**src/rtl/fetch_pkg.sv**
```systemverilog
// Shared types and helpers for the instruction fetch front end.
package fetch_pkg;
   localparam int XLEN        = 16;
   localparam int ADDR_W      = 16;
   localparam int MAX_FETCH_W = 4;
   localparam logic [XLEN-1:0] NOP_INSTR = '0;

   typedef struct packed {
      logic [XLEN-1:0]   instr;
      logic [ADDR_W-1:0] pc;
   } fetch_entry_t;

   // Bit i set when more than i entries are available.
   function automatic logic [MAX_FETCH_W-1:0] thermo(input int unsigned cnt);
      logic [MAX_FETCH_W-1:0] m;
      for (int i = 0; i < MAX_FETCH_W; i++) m[i] = (cnt > unsigned'(i));
      return m;
   endfunction
endpackage

```
**src/rtl/fetch_queue_unit_if.sv**
```systemverilog
// Fetch front-end bus: redirect, imem request/response, decode handshake.
// Perf counter signals exist only when FETCH_PERF_EN is defined.
interface fetch_queue_unit_if #(
   parameter int XLEN    = fetch_pkg::XLEN,
   parameter int ADDR_W  = fetch_pkg::ADDR_W,
   parameter int FETCH_W = 2,
   parameter int QDEPTH  = 8
);
   logic                        redirect_valid;
   logic [ADDR_W-1:0]           redirect_pc;
   logic                        imem_req_valid;
   logic [ADDR_W-1:0]           imem_req_addr;
   logic [FETCH_W*XLEN-1:0]     imem_rsp_data;
   logic [FETCH_W-1:0]          dec_valid;
   logic [FETCH_W*XLEN-1:0]     dec_instr;
   logic [FETCH_W*ADDR_W-1:0]   dec_pc;
   logic                        dec_ready;
   logic [$clog2(QDEPTH):0]     q_count;
`ifdef FETCH_PERF_EN
   logic [31:0]                 perf_fetch_cnt;
   logic [31:0]                 perf_stall_cnt;
   logic [15:0]                 perf_flush_cnt;
`endif

   modport slave (
      input  redirect_valid, redirect_pc, imem_rsp_data, dec_ready,
      output imem_req_valid, imem_req_addr, dec_valid, dec_instr, dec_pc, q_count
`ifdef FETCH_PERF_EN
      , output perf_fetch_cnt, perf_stall_cnt, perf_flush_cnt
`endif
   );

   modport master (
      output redirect_valid, redirect_pc, imem_rsp_data, dec_ready,
      input  imem_req_valid, imem_req_addr, dec_valid, dec_instr, dec_pc, q_count
`ifdef FETCH_PERF_EN
      , input perf_fetch_cnt, perf_stall_cnt, perf_flush_cnt
`endif
   );
endinterface

```
**src/rtl/fetch_queue_unit_instr_queue.sv**
```systemverilog
// Circular instruction queue: FETCH_W-wide enqueue, 0..FETCH_W dequeue, flush.
module instr_queue #(
   parameter int XLEN    = 16,
   parameter int ADDR_W  = 16,
   parameter int FETCH_W = 2,
   parameter int QDEPTH  = 8,
   localparam int PW = $clog2(QDEPTH),
   localparam int CW = PW + 1,
   localparam int NW = $clog2(FETCH_W + 1)
) (
   input  logic                             clk,
   input  logic                             reset,
   input  logic                             flush_i,
   input  logic                             enq_i,
   input  logic [FETCH_W-1:0][XLEN-1:0]     enq_instr_i,
   input  logic [FETCH_W-1:0][ADDR_W-1:0]   enq_pc_i,
   input  logic [NW-1:0]                    deq_n_i,
   output logic [CW-1:0]                    count_o,
   output logic [FETCH_W-1:0][XLEN-1:0]     head_instr_o,
   output logic [FETCH_W-1:0][ADDR_W-1:0]   head_pc_o
);
   import fetch_pkg::*;

   logic [PW-1:0] head_q, head_d, tail_q, tail_d;
   logic [CW-1:0] count_q, count_d;
   logic [QDEPTH-1:0][XLEN-1:0]   instr_mem_q;
   logic [QDEPTH-1:0][ADDR_W-1:0] pc_mem_q;

   always_comb begin
      head_d  = head_q + PW'(deq_n_i);
      tail_d  = enq_i ? tail_q + PW'(FETCH_W) : tail_q;
      count_d = count_q + (enq_i ? CW'(FETCH_W) : '0) - CW'(deq_n_i);
      if (flush_i) begin
         head_d  = '0;
         tail_d  = '0;
         count_d = '0;
      end
   end

   always_ff @(posedge clk or posedge reset) begin
      if (reset) begin
         head_q  <= '0;
         tail_q  <= '0;
         count_q <= '0;
      end else begin
         head_q  <= head_d;
         tail_q  <= tail_d;
         count_q <= count_d;
      end
   end

   // Payload needs no reset: lanes beyond count are masked by the consumer.
   always_ff @(posedge clk) begin
      if (enq_i && !flush_i) begin
         for (int i = 0; i < FETCH_W; i++) begin
            instr_mem_q[tail_q + PW'(i)] <= enq_instr_i[i];
            pc_mem_q[tail_q + PW'(i)]    <= enq_pc_i[i];
         end
      end
   end

   always_comb begin
      for (int i = 0; i < FETCH_W; i++) begin
         head_instr_o[i] = instr_mem_q[head_q + PW'(i)];
         head_pc_o[i]    = pc_mem_q[head_q + PW'(i)];
      end
   end

   assign count_o = count_q;
endmodule

```
**src/rtl/fetch_queue_unit.sv**
```systemverilog
// Multi-issue fetch front end: PC/issue/inflight/kill control around instr_queue.
// Optional perf counters enabled with FETCH_PERF_EN.
module fetch_queue_unit #(
   parameter int XLEN    = fetch_pkg::XLEN,
   parameter int ADDR_W  = fetch_pkg::ADDR_W,
   parameter int FETCH_W = 2,
   parameter int QDEPTH  = 8
) (
   input  logic               clk,
   input  logic               reset,
   fetch_queue_unit_if.slave  bus
);
   import fetch_pkg::*;

   localparam int CW = $clog2(QDEPTH) + 1;
   localparam int NW = $clog2(FETCH_W + 1);

   logic [ADDR_W-1:0] fetch_pc_q, fetch_pc_d, req_addr_q;
   logic              inflight_q, kill_q;
   logic [CW-1:0]     count;
   logic [FETCH_W-1:0] vld;
   logic [FETCH_W-1:0][XLEN-1:0]   head_instr;
   logic [FETCH_W-1:0][ADDR_W-1:0] head_pc, enq_pc;
   logic [NW-1:0]     deq_n;
   logic              issue, enq;
   int                room;

   // Room counts the in-flight response as already occupying FETCH_W slots.
   always_comb begin
      room  = QDEPTH - int'(count) - (inflight_q ? FETCH_W : 0);
      issue = !reset && !bus.redirect_valid && (room >= FETCH_W);
   end

   assign vld = FETCH_W'(thermo(32'(count)));
   assign enq = inflight_q && !kill_q && !bus.redirect_valid;

   always_comb begin
      deq_n = '0;
      if (bus.dec_ready && vld[0] && !bus.redirect_valid)
         deq_n = (int'(count) >= FETCH_W) ? NW'(FETCH_W) : NW'(count);
   end

   always_comb begin
      fetch_pc_d = fetch_pc_q;
      if (bus.redirect_valid) fetch_pc_d = bus.redirect_pc;
      else if (issue)         fetch_pc_d = fetch_pc_q + ADDR_W'(FETCH_W);
   end

   always_ff @(posedge clk or posedge reset) begin
      if (reset) begin
         fetch_pc_q <= '0;
         req_addr_q <= '0;
         inflight_q <= 1'b0;
         kill_q     <= 1'b0;
      end else begin
         fetch_pc_q <= fetch_pc_d;
         if (issue) req_addr_q <= fetch_pc_q;
         inflight_q <= issue;
         kill_q     <= bus.redirect_valid;
      end
   end

   always_comb begin
      for (int i = 0; i < FETCH_W; i++) enq_pc[i] = req_addr_q + ADDR_W'(i);
   end

   instr_queue #(
      .XLEN(XLEN), .ADDR_W(ADDR_W), .FETCH_W(FETCH_W), .QDEPTH(QDEPTH)
   ) u_queue (
      .clk          (clk),
      .reset        (reset),
      .flush_i      (bus.redirect_valid),
      .enq_i        (enq),
      .enq_instr_i  (bus.imem_rsp_data),
      .enq_pc_i     (enq_pc),
      .deq_n_i      (deq_n),
      .count_o      (count),
      .head_instr_o (head_instr),
      .head_pc_o    (head_pc)
   );

   assign bus.imem_req_valid = issue;
   assign bus.imem_req_addr  = fetch_pc_q;
   assign bus.dec_valid      = vld;
   assign bus.q_count        = count;

   always_comb begin
      bus.dec_instr = {FETCH_W{NOP_INSTR}};
      bus.dec_pc    = '0;
      for (int i = 0; i < FETCH_W; i++) begin
         if (vld[i]) begin
            bus.dec_instr[i*XLEN +: XLEN]   = head_instr[i];
            bus.dec_pc[i*ADDR_W +: ADDR_W]  = head_pc[i];
         end
      end
   end

`ifdef FETCH_PERF_EN
   logic [31:0] perf_fetch_q, perf_stall_q;
   logic [15:0] perf_flush_q;

   always_ff @(posedge clk or posedge reset) begin
      if (reset) begin
         perf_fetch_q <= '0;
         perf_stall_q <= '0;
         perf_flush_q <= '0;
      end else begin
         if (issue && perf_fetch_q != '1) perf_fetch_q <= perf_fetch_q + 32'd1;
         if (vld[0] && !bus.dec_ready && perf_stall_q != '1) perf_stall_q <= perf_stall_q + 32'd1;
         if (bus.redirect_valid && perf_flush_q != '1) perf_flush_q <= perf_flush_q + 16'd1;
      end
   end

   assign bus.perf_fetch_cnt = perf_fetch_q;
   assign bus.perf_stall_cnt = perf_stall_q;
   assign bus.perf_flush_cnt = perf_flush_q;
`endif
endmodule

```
**src/flat_wrapper.sv**
```systemverilog
// flat-port wrapper written by rule: the top's interface ports become plain ports
module fetch_queue_unit_flat import fetch_pkg::*;
#(
   parameter int XLEN    = fetch_pkg::XLEN,
   parameter int ADDR_W  = fetch_pkg::ADDR_W,
   parameter int FETCH_W = 2,
   parameter int QDEPTH  = 8
)
  (clk, reset, bus_redirect_valid, bus_redirect_pc, bus_imem_rsp_data, bus_dec_ready, bus_imem_req_valid, bus_imem_req_addr, bus_dec_valid, bus_dec_instr, bus_dec_pc, bus_q_count);
  fetch_queue_unit_if #(.XLEN(XLEN), .ADDR_W(ADDR_W), .FETCH_W(FETCH_W), .QDEPTH(QDEPTH)) bus_i ();
  input  logic clk;
  input  logic reset;
  input wire logic [$bits(bus_i.redirect_valid)-1:0] bus_redirect_valid;
  input wire logic [$bits(bus_i.redirect_pc)-1:0] bus_redirect_pc;
  input wire logic [$bits(bus_i.imem_rsp_data)-1:0] bus_imem_rsp_data;
  input wire logic [$bits(bus_i.dec_ready)-1:0] bus_dec_ready;
  output wire logic [$bits(bus_i.imem_req_valid)-1:0] bus_imem_req_valid;
  output wire logic [$bits(bus_i.imem_req_addr)-1:0] bus_imem_req_addr;
  output wire logic [$bits(bus_i.dec_valid)-1:0] bus_dec_valid;
  output wire logic [$bits(bus_i.dec_instr)-1:0] bus_dec_instr;
  output wire logic [$bits(bus_i.dec_pc)-1:0] bus_dec_pc;
  output wire logic [$bits(bus_i.q_count)-1:0] bus_q_count;
  assign bus_i.redirect_valid = bus_redirect_valid;
  assign bus_i.redirect_pc = bus_redirect_pc;
  assign bus_i.imem_rsp_data = bus_imem_rsp_data;
  assign bus_i.dec_ready = bus_dec_ready;
  assign bus_imem_req_valid = bus_i.imem_req_valid;
  assign bus_imem_req_addr = bus_i.imem_req_addr;
  assign bus_dec_valid = bus_i.dec_valid;
  assign bus_dec_instr = bus_i.dec_instr;
  assign bus_dec_pc = bus_i.dec_pc;
  assign bus_q_count = bus_i.q_count;
  fetch_queue_unit #(.XLEN(XLEN), .ADDR_W(ADDR_W), .FETCH_W(FETCH_W), .QDEPTH(QDEPTH)) u_core (.clk(clk), .reset(reset), .bus(bus_i));
endmodule
```
**config.mk**
```make
export PLATFORM = asap7
export DESIGN_NAME = fetch_queue_unit_flat
export DESIGN_NICKNAME = d
export VERILOG_FILES = /design/src/rtl/fetch_pkg.sv /design/src/rtl/fetch_queue_unit_if.sv /design/src/rtl/fetch_queue_unit_instr_queue.sv /design/src/rtl/fetch_queue_unit.sv /design/src/flat_wrapper.sv
export SDC_FILE = /design/constraint.sdc
export NUM_CORES = 1
export LEC_CHECK = 0
export BUFFER_PORTS_ARGS = -buffer_cell BUFx2_ASAP7_75t_R
export CAP_MARGIN = 5
export CORE_UTILIZATION = 52
export CORNER = TC
export CTS_BUF_LIST = BUFx16f_ASAP7_75t_R
export DETAILED_ROUTE_END_ITERATION = 7
export PLACE_DENSITY = 0.71
export SYNTH_ARGS = -nofsm -noshare
export SYNTH_HDL_FRONTEND = slang
export SYNTH_SLANG_ARGS = --single-unit
```
**constraint.sdc**
```tcl
# times in ps, capacitances in fF
create_clock -name clk -period 590 [get_ports clk]
set_input_delay 118 -clock clk [delete_from_list [all_inputs] [get_ports clk]]
set_output_delay 118 -clock clk [all_outputs]
set_load 1 [all_outputs]
```
==> results.json, run 1 <==
{
  "vias_per_cell": 8.39,
  "ir_drop_uv": 4510,
  "m2Wirelength_um": 2210,
  "die-area_um2": 557,
  "power_switching_uw": 736,
  "finalCritPeriodShare_pct": 96.7,
  "portBuffers": 138,
  "pwr-share-seq_pct": 40.7,
  "syn_to_final_growth_pct": 6.15,
  "die_width_um": 23.6,
  "yosysMostFrequentCell": "DFFHQNx1",
  "num_rows": 79,
  "endpoint_kind": "primary output",
  "drc": 0,
  "grt_start_max_net_pins": 129,
  "cts_hold_buf": 0,
  "htree_levels": 1,
  "slowest_delay_ps": 82,
  "wl_um": 5890,
  "cts_tree": "done",
  "crit_chain": "BUFx3 -> NOR2x1 -> BUFx3 -> NOR2x1 -> OA222x2 -> AOI211x1 -> BUFx2",
  "combPwrFrac_pct": 38.9,
  "worst_slew_pin_slew_ps": 261,
  "grt_overflow": 0,
  "root_buffer": "BUFx16f",
  "dp_hpwl_um": 3720,
  "diodes": 0,
  "nNetsFinal": 2046,
  "fmax_mhz": 1750,
  "start_util_pct": 52.8,
  "power_density_mw_per_mm2": 8680,
  "leakagePower_uw": 0.235,
  "cp.required_ps": 472,
  "synth_top_area_share_pct": 30.8,
  "finalHoldViolations": 0,
  "synthCells": 1921,
  "finalMaxSlewViolations": 0,
  "synthTopCellsByArea": "DFFHQNx1 31%, AO21x1 8.5%, OA211x2 7.1%",
  "hp-class": "register to register",
  "core_area_um2": 460,
  "clock_sinks": 299,
  "synth_common_cells": "256 x DFFHQNx1, 235 x AO21x1, 208 x INVx1",
  "critPathTopFamily": "buffers and inverters",
  "die_h_um": 23.6,
  "fin_util_pct": 56.1,
  "setup_tns_ps": 0,
  "intPower_uw": 1500,
  "wl_per_cell_um": 2.72,
  "grt_pass1_wl_um": 8880,
  "synth_cell_types": 37,
  "yosysTopAreaCell": "DFFHQNx1",
  "place_congestion": 0.577,
  "drtIter0Drc": 520,
  "wl_m3_um": 2810,
  "grt_pass1_vias": 16200,
  "power.share.clock_pct": 20.4,
  "synth-seq-cells": 299,
  "ios": 139,
  "rsz0062_at_grt": "no",
  "cp_slowest_cell": "DFFASRHQNx1",
  "synth_area_per_cell_um2": 0.126,
  "ant_nets": 0,
  "dr_wl_m4_um": 674,
  "cp.arrival_ps": 452,
  "relSlewSlack_pct": 18.4,
  "outcome": "completed",
  "setup_viol": 0,
  "fin_crit_ps": 570,
  "async_reset_ff_share_pct": 14.4,
  "num_vias": 18100,
  "crit_fanout": 30,
  "start_kind": "register",
  "first_pass_iters": 7,
  "multi_input_area_um2": 130,
  "p_sw_share_pct": 32.9,
  "path_buf_inv": 3,
  "path_class": "register to primary output",
  "finalClockSkew_ps": 6.61,
  "ys_seq_area_share_pct": 37.5,
  "synth_area_um2": 243,
  "clk_latency_ps": 73,
  "regArea_um2": 91.0,
  "max_cap_violations": 0,
  "fill_cells": 2415,
  "gr-usage-all-layers_pct": 12.3,
  "cts_made_buffers": 18,
  "ys.flop_type": "DFFHQNx1",
  "drive_above_1_share_pct": 35.5,
  "clockBufferDepth": 3,
  "clk_pin_slew_worst_paths_ps": 17,
  "ys_warn_count": 1
}
## worst paths after layout
path / start / endpoint / slack (ps) / depth (start not counted)
setup / recovery: u_core.u_queue.head_q[0] / bus_dec_pc[17] / 20 / 7
hold / removal: u_core.u_queue.pc_mem_q[97] / u_core.u_queue.pc_mem_q[97] / 57 / 1
setup reg to reg: u_core.u_queue.count_o[2] / u_core.u_queue.count_o[3] / 127 / 9
hold reg to reg: u_core.u_queue.pc_mem_q[97] / u_core.u_queue.pc_mem_q[97] / 57 / 1
max in group asynchronous: reset / u_core.bus.imem_req_addr[6] / 455 / 3
min in group asynchronous: reset / u_core.bus.imem_req_addr[14] / 95 / 3
## registers in the layout (all words and copies together) (netlist names)
name,flops
u_core.req_addr_q,16
u_core.u_queue.instr_mem_q,128
u_core.bus.imem_req_addr,16
u_core.u_queue.tail_q,2
u_core.inflight_q,1
u_core.u_queue.head_q,3
u_core.u_queue.pc_mem_q,128
u_core.kill_q,1
u_core.u_queue.count_o,4
## final cells by class
type / count / area share, %
inverter: 208 / 3.55
clock inverter: 12 / 0.266
clock buffer: 20 / 2.49
tap: 158 / 1.79
tie: 43 / 0.730
sequential: 299 / 35.3
multi-input combinational: 1240 / 50.3
timing repair buffer: 181 / 5.56
## kinds of logic after synthesis
kind of cell	Yosys count	share of synthesized area (%)
other	1	0.0180
adders and majority gates	3	0.252
and+or+nand+nor	574	21.1
AOI/OAI and AO/OA	647	31.0
DFF	299	37.5
xor gates and xnor gates	16	1.06
buffers and inverters	381	9.10
## power groups by stage
stage / logic, uW / registers [uW] / clock network (uW)
after floorplan: 729 / 880 / 0
after global placement: 859 / 928 / 0
after detailed placement: 865 / 929 / 0
after CTS: 868 / 911 / 457
after global routing: 912 / 917 / 473
final: 870 / 911 / 455
## placed cells by master, fill, tap and decap left out, types with 7 or more instances in the layout
cell type and count:
AND2x2 171, AND3x1 37, AND5x1 11, AO21x1 235, AO221x1 32, AO222x2 24, AO22x1 13, AO31x2 10
AOI211x1 26, AOI21x1 32, BUFx16f 20, BUFx2 138, BUFx3 35, BUFx6f 7, DFFASRHQNx1 43, DFFHQNx1 256
INVx1 209, INVx2 8, NAND2x1 173, NOR2x1 85, OA211x2 147, OA21x2 90, OA222x2 13, OA31x2 14
OR2x2 7, OR3x1 62, OR4x1 10, OR5x1 11, TIEHIx1 43, XOR2x2 11
## repair_timing
action | in CTS | in global routing
setup endpoints to repair | 0 | 8
resized for setup | 0 | 1
setup buffers | 0 | 4
## stage by stage
step / instances / power, uW / setup WS (ps) / instance area (um^2) / hold slack, ps
floorplan: 1963 / 1610 / 89.5 / 245 / 53.3
global placement: 2125 / 1790 / 105 / 250 / 55.9
detailed placement: 2125 / 1790 / 101 / 250 / 56.7
CTS: 2157 / 2240 / 19.0 / 257 / 56.6
global route: 2161 / 2300 / 8.60 / 258 / 57.8
finish: 2161 / 2240 / 19.6 / 258 / 56.6
## routing by layer
metal	vias up	track usage [%]	share of wire (%)
M2	9952	30.3	38
M7	-	0	0
M4	145	2.43	11
M5	2	2.40	3.1
M1	6721	-	-
M6	0	0	0
M3	1300	24.9	48
Note: power is estimated with default switching activity, not from simulation.
==> inputs of run 2 (changes only) <==
Settings changed: CORE_UTILIZATION 52 to 35, CTS_CLUSTER_DIAMETER set to 30, PLACE_DENSITY 0.71 to 0.52.
==> run 2 against run 1 <==
  * The flow now finishes with violations (setup timing)
  * First-iteration DRC count decreased by 20%
  * Power grew 0.66%
  * Combinational power about the same
  * Sequential share of layout area fell by 0.38 points
  * Via count shrank 1.1%
  * Final area grew 1.1%
  * Worst setup slack worse by 35 ps
  * Clock skew is 0.080 ps lower
  * Sequential power about the same
  * Fmax fell by 5.7%
  * Critical endpoint is now bus_dec_pc[25]
==> results.json, run 2 (same netlist as run 1, synthesis figures left out) <==
{
  "outcome": "complete, but fails checks",
  "failed_checks": "setup timing",
  "cp.required_ps": 472,
  "hp-class": "register to register",
  "grt_overflow": 0,
  "diodes": 0,
  "finalCritPeriodShare_pct": 103,
  "place_congestion": 0.551,
  "finalHoldViolations": 0,
  "die_h_um": 28.3,
  "leakagePower_uw": 0.235,
  "ir_drop_uv": 2950,
  "htree_levels": 1,
  "post-place-ws_ps": 108,
  "start_kind": "register",
  "path_buf_inv": 3,
  "worst_slack_ps": -15.2,
  "wl_um": 6400,
  "worst_hold_path.num_cells": 1,
  "cts_setup_buffers": 0,
  "core_area_um2": 689,
  "first_pass_iters": 4,
  "ios": 139,
  "crit_cells": 6,
  "slowest_delay_ps": 88,
  "finalMaxSlewViolations": 0,
  "cpMostUsedCell": "OA211x2",
  "fill_cells": 3431,
  "ant_nets": 0,
  "r2r_cells": 8,
  "die_width_um": 28.3,
  "clock_sinks": 299,
  "drive_above_1_share_pct": 35.6,
  "drtIter0Drc": 416,
  "crit_fanout": 80,
  "critPathTopFamily": "buffers and inverters",
  "clockBufferDepth": 3,
  "drc": 0,
  "vias_per_cell": 7.99,
  "fmax_mhz": 1650,
  "ctsResizeCount": 0,
  "start_util_pct": 35.2,
  "num_vias": 17900,
  "syn_to_final_growth_pct": 7.32,
  "clk_pin_slew_worst_paths_ps": 16,
  "num_rows": 97,
  "grt_pass1_wl_um": 9360,
  "root_buffer": "BUFx16f",
  "die-area_um2": 803,
  "crit_chain": "BUFx6f -> BUFx10 -> OA211x2 -> OR3x1 -> OA211x2 -> BUFx2",
  "setup_viol": 6,
  "wl_per_cell_um": 2.86,
  "setup_tns_ps": -63.3,
  "relSlewSlack_pct": 32.3,
  "power_density_mw_per_mm2": 8640,
  "nNetsFinal": 2044,
  "path_class": "register to primary output",
  "portBuffers": 138,
  "gr-usage-all-layers_pct": 9.29,
  "cp.arrival_ps": 487,
  "rsz0062_at_grt": "no",
  "dr_wl_m4_um": 520,
  "grt_pass1_vias": 15600,
  "max_cap_violations": 0,
  "m2Wirelength_um": 2820,
  "cts_made_buffers": 19,
  "whs_ps": 56.6,
  "cp_slowest_cell": "DFFASRHQNx1",
  "cts_tree": "done",
  "clk_latency_ps": 73,
  "fin_crit_ps": 605,
  "final_cell_mix": "256 x DFFHQNx1, 235 x AO21x1, 206 x INVx1",
  "fin_util_pct": 37.8,
  "reg_top3": "u_core.u_queue.instr_mem_q (128), u_core.u_queue.pc_mem_q (128)",
  "endpoint_kind": "primary output",
  "wl_m3_um": 2950,
  "worst_slew_pin_slew_ps": 216,
  "finalClockSkew_ps": 6.53,
  "dp_hpwl_um": 3970,
  "cts_hold_buf": 0,
  "final_common_cell": "DFFHQNx1",
  "grt_start_max_net_pins": 98
}
[run 2: metal layers]
metal | part of all wire (%) | global-route usage, % | vias up
M5 | 1.7 | 1.11 | 0
M6 | 0 | 0 | 0
M4 | 8.1 | 2.12 | 94
M7 | 0 | 0 | -
M2 | 44 | 24.0 | 10100
M1 | - | - | 6716
M3 | 46 | 18.0 | 972
[run 2: worst register-to-register path: cells and delay by family (launching register included)]
kind,cells,stage delay [ps]
buffers and inverters,1,16
xor gates and xnor gates,2,71
DFF,1,87
and+or+nand+nor,3,98
adders and majority gates,2,143
[run 2: final cells by class]
class | count | area (um^2) | area share [%]
inverter | 208 | 9.16 | 3.52
sequential | 299 | 91.0 | 34.9
multi-input combinational | 1240 | 130 | 49.8
clock inverter | 12 | 1.04 | 0.397
tie | 43 | 1.88 | 0.722
tap | 243 | 7.09 | 2.72
timing repair buffer | 178 | 14.3 | 5.50
clock buffer | 20 | 6.42 | 2.46
[run 2: where the power goes]
part	internal [uW]	switching [uW]	total (uW)
clock network	241	228	469
logic	469	401	871
registers	790	121	911
[run 2: path summary, 6_finish.rpt]
kind                                                   from                            to  slack [ps]
worst max-delay path               u_core.u_queue.head_q[1]                bus_dec_pc[25]         -15
worst min-delay path            u_core.u_queue.pc_mem_q[33]   u_core.u_queue.pc_mem_q[33]          57
worst max register to register    u_core.u_queue.count_o[2]     u_core.u_queue.count_o[3]         156
worst min register to register  u_core.u_queue.pc_mem_q[33]   u_core.u_queue.pc_mem_q[33]          57
max in group asynchronous                             reset  u_core.bus.imem_req_addr[15]         454
min in group asynchronous                             reset   u_core.bus.imem_req_addr[0]          96
[run 2: through the flow]
step | total power (uW) | instances | cell area (um^2)
3_3_place_gp | 1800 | 2211 | 253
2_1_floorplan | 1610 | 1963 | 245
5_1_grt | 2330 | 2243 | 260
6_report | 2250 | 2243 | 260
4_1_cts | 2270 | 2243 | 260
3_5_place_dp | 1810 | 2211 | 253
==> inputs of run 3 (changes only) <==
Settings changed: CORE_UTILIZATION 35 to 38, PLACE_DENSITY 0.52 to 0.56.
==> run 3 against run 2 <==
  * The flow finishes with violations (slew limit, setup timing)
  * Global-route usage up 0.54 points
  * Register-to-register slack better by 13 ps
  * Fmax down 0.48%
  * Worst setup slack worse by 2.9 ps
  * Power up 0.34%
  * Clock power up 1%
  * Via count up 0.15%
  * First-iteration DRC count up 23%
  * Sequential share of layout area about the same
  * Combinational power about the same
  * Clock skew down 0.077 ps
  * Die area down 7.3%
  * Critical path type unchanged
  * Largest power group unchanged
==> results.json, run 3 (same netlist as run 1, synthesis figures left out) <==
{
  "crit_fanout": 167,
  "worst_slew_pin_slew_ps": 374,
  "portBuffers": 138,
  "slowest_delay_ps": 76,
  "r2r_start": "u_core.u_queue.count_o[2]",
  "ios": 139,
  "wl_um": 6230,
  "leakagePower_uw": 0.235,
  "crit_end": "bus_dec_pc[17]",
  "nNetsFinal": 2039,
  "path_class": "register to primary output",
  "cp-startpoint": "u_core.u_queue.head_q[1]",
  "grt_start_max_net_pins": 168,
  "clockBufferDepth": 3,
  "place_congestion": 0.549,
  "worst_slack_ps": -18.1,
  "drc": 0,
  "syn_to_final_growth_pct": 7.20,
  "grt_pass1_wl_um": 9180,
  "placed_cells_incl_taps": 2195,
  "grt_pass1_vias": 15900,
  "rsz0062_at_grt": "no",
  "cts_tree": "done",
  "setup_viol": 12,
  "fin_util_pct": 41.1,
  "p_total_uw": 2260,
  "wl_per_cell_um": 2.80,
  "r2r_slack_ps": 168,
  "cp.arrival_ps": 490,
  "post-place-ws_ps": 105,
  "fmax_mhz": 1640,
  "num_vias": 17900,
  "r2r-end": "u_core.u_queue.count_o[3]",
  "vias_per_cell": 8.05,
  "relSlewSlack_pct": -17.0,
  "clk_pin_slew_worst_paths_ps": 17,
  "power_density_mw_per_mm2": 8680,
  "max_cap_violations": 0,
  "layout.cells.non_filler": 2228,
  "finalHoldViolations": 0,
  "dr_wl_m4_um": 540,
  "fin_crit_ps": 608,
  "start_util_pct": 38.3,
  "hp-start": "u_core.u_queue.pc_mem_q[33]",
  "failed_checks": "slew limit, setup timing",
  "wl_m3_um": 2910,
  "final_common_cell": "DFFHQNx1",
  "hp-class": "register to register",
  "num_rows": 93,
  "clock_sinks": 299,
  "dp_hpwl_um": 3800,
  "root_buffer": "BUFx16f",
  "final_cell_mix": "256 x DFFHQNx1, 235 x AO21x1, 205 x INVx1",
  "drive_above_1_share_pct": 35.5,
  "outcome": "complete, but fails checks",
  "diodes": 0,
  "die_h_um": 27.3,
  "core_area_um2": 633,
  "die_width_um": 27.3,
  "cp_slowest_cell": "DFFASRHQNx1",
  "drtIter0Drc": 510,
  "ant_nets": 0,
  "reg_top3": "u_core.u_queue.instr_mem_q (128), u_core.u_queue.pc_mem_q (128)",
  "m2Wirelength_um": 2660,
  "cp.required_ps": 472,
  "r2r_cells": 8,
  "cts_made_buffers": 19,
  "grt_overflow": 0,
  "crit_chain": "BUFx10 -> AND2x2 -> AO21x1 -> OA222x2 -> AOI211x1 -> BUFx2",
  "die-area_um2": 744,
  "gr-usage-all-layers_pct": 9.82,
  "clk_latency_ps": 73,
  "ir_drop_uv": 3210,
  "htree_levels": 1,
  "endpoint_kind": "primary output",
  "finalClockSkew_ps": 6.46,
  "first_pass_iters": 4,
  "finalCritPeriodShare_pct": 103,
  "finalMaxSlewViolations": 112,
  "start_kind": "register"
}
[run 3: cell types whose count changed in the layout (fill, tap and decap cells not counted), moves of 2 or more]
cell    before  now
INVx2       10    7
INVx3        2    4
BUFx6f      11    8
BUFx3       28   24
BUFx10       1    3
[run 3: layer usage]
layer | global-route usage (%) | vias up | share of wire (%)
M7 | 0 | - | 0
M6 | 0 | 0 | 0
M5 | 1.24 | 0 | 2.0
M4 | 1.90 | 114 | 8.7
M3 | 19.3 | 1032 | 47
M2 | 25.3 | 10100 | 43
M1 | - | 6706 | -
[run 3: per-stage QoR]
stage          setup TNS (ps)  cell area [um^2]  hold slack, ps
2_1_floorplan               0               245            53.3
3_3_place_gp                0               252            55.0
3_5_place_dp                0               252            55.3
4_1_cts                     0               260            55.3
5_1_grt                     0               260            57.1
6_report                -91.4               260            55.3
[run 3: area by class of cell]
| cell class | count | area, um^2 |
|---|---|---|
| Timing Repair Buffer | 173 | 13.9 |
| Tap cell | 233 | 6.79 |
| Clock inverter | 12 | 1.36 |
| Fill cell | 3200 | 373 |
| Inverter | 208 | 9.16 |
| Tie cell | 43 | 1.88 |
| Clock buffer | 20 | 6.42 |
| Multi-Input combinational cell | 1240 | 130 |
| Sequential cell | 299 | 91.0 |
[run 3: power breakdown]
| group | total, uW | switching [uW] | internal [uW] |
|---|---|---|---|
| logic | 874 | 400 | 474 |
| clock network | 474 | 231 | 243 |
| registers | 911 | 121 | 790 |
[run 3: worst min path at each step]
stage | cells past startpoint | to
finish | 1 | u_core.u_queue.pc_mem_q[33]
global route | 1 | u_core.u_queue.pc_mem_q[33]
CTS | 1 | u_core.u_queue.pc_mem_q[33]
detailed placement | 1 | u_core.u_queue.pc_mem_q[33]
global placement | 1 | u_core.u_queue.pc_mem_q[33]
floorplan | 1 | u_core.u_queue.pc_mem_q[33]
[run 3: critical path: cells and delay by family, from the launching register on]
family,cells,cell delay [ps]
AO/OA/AOI/OAI,3,86
flip-flops,1,76
buffers and inverters,2,74
AND/OR/NAND/NOR,1,76
[run 3: repair_timing]
item,CTS,global route
resized for setup,0,1
endpoints found under the hold margin,0,0
hold buffers,0,0
setup buffers,0,1
endpoints found under the setup margin,0,16
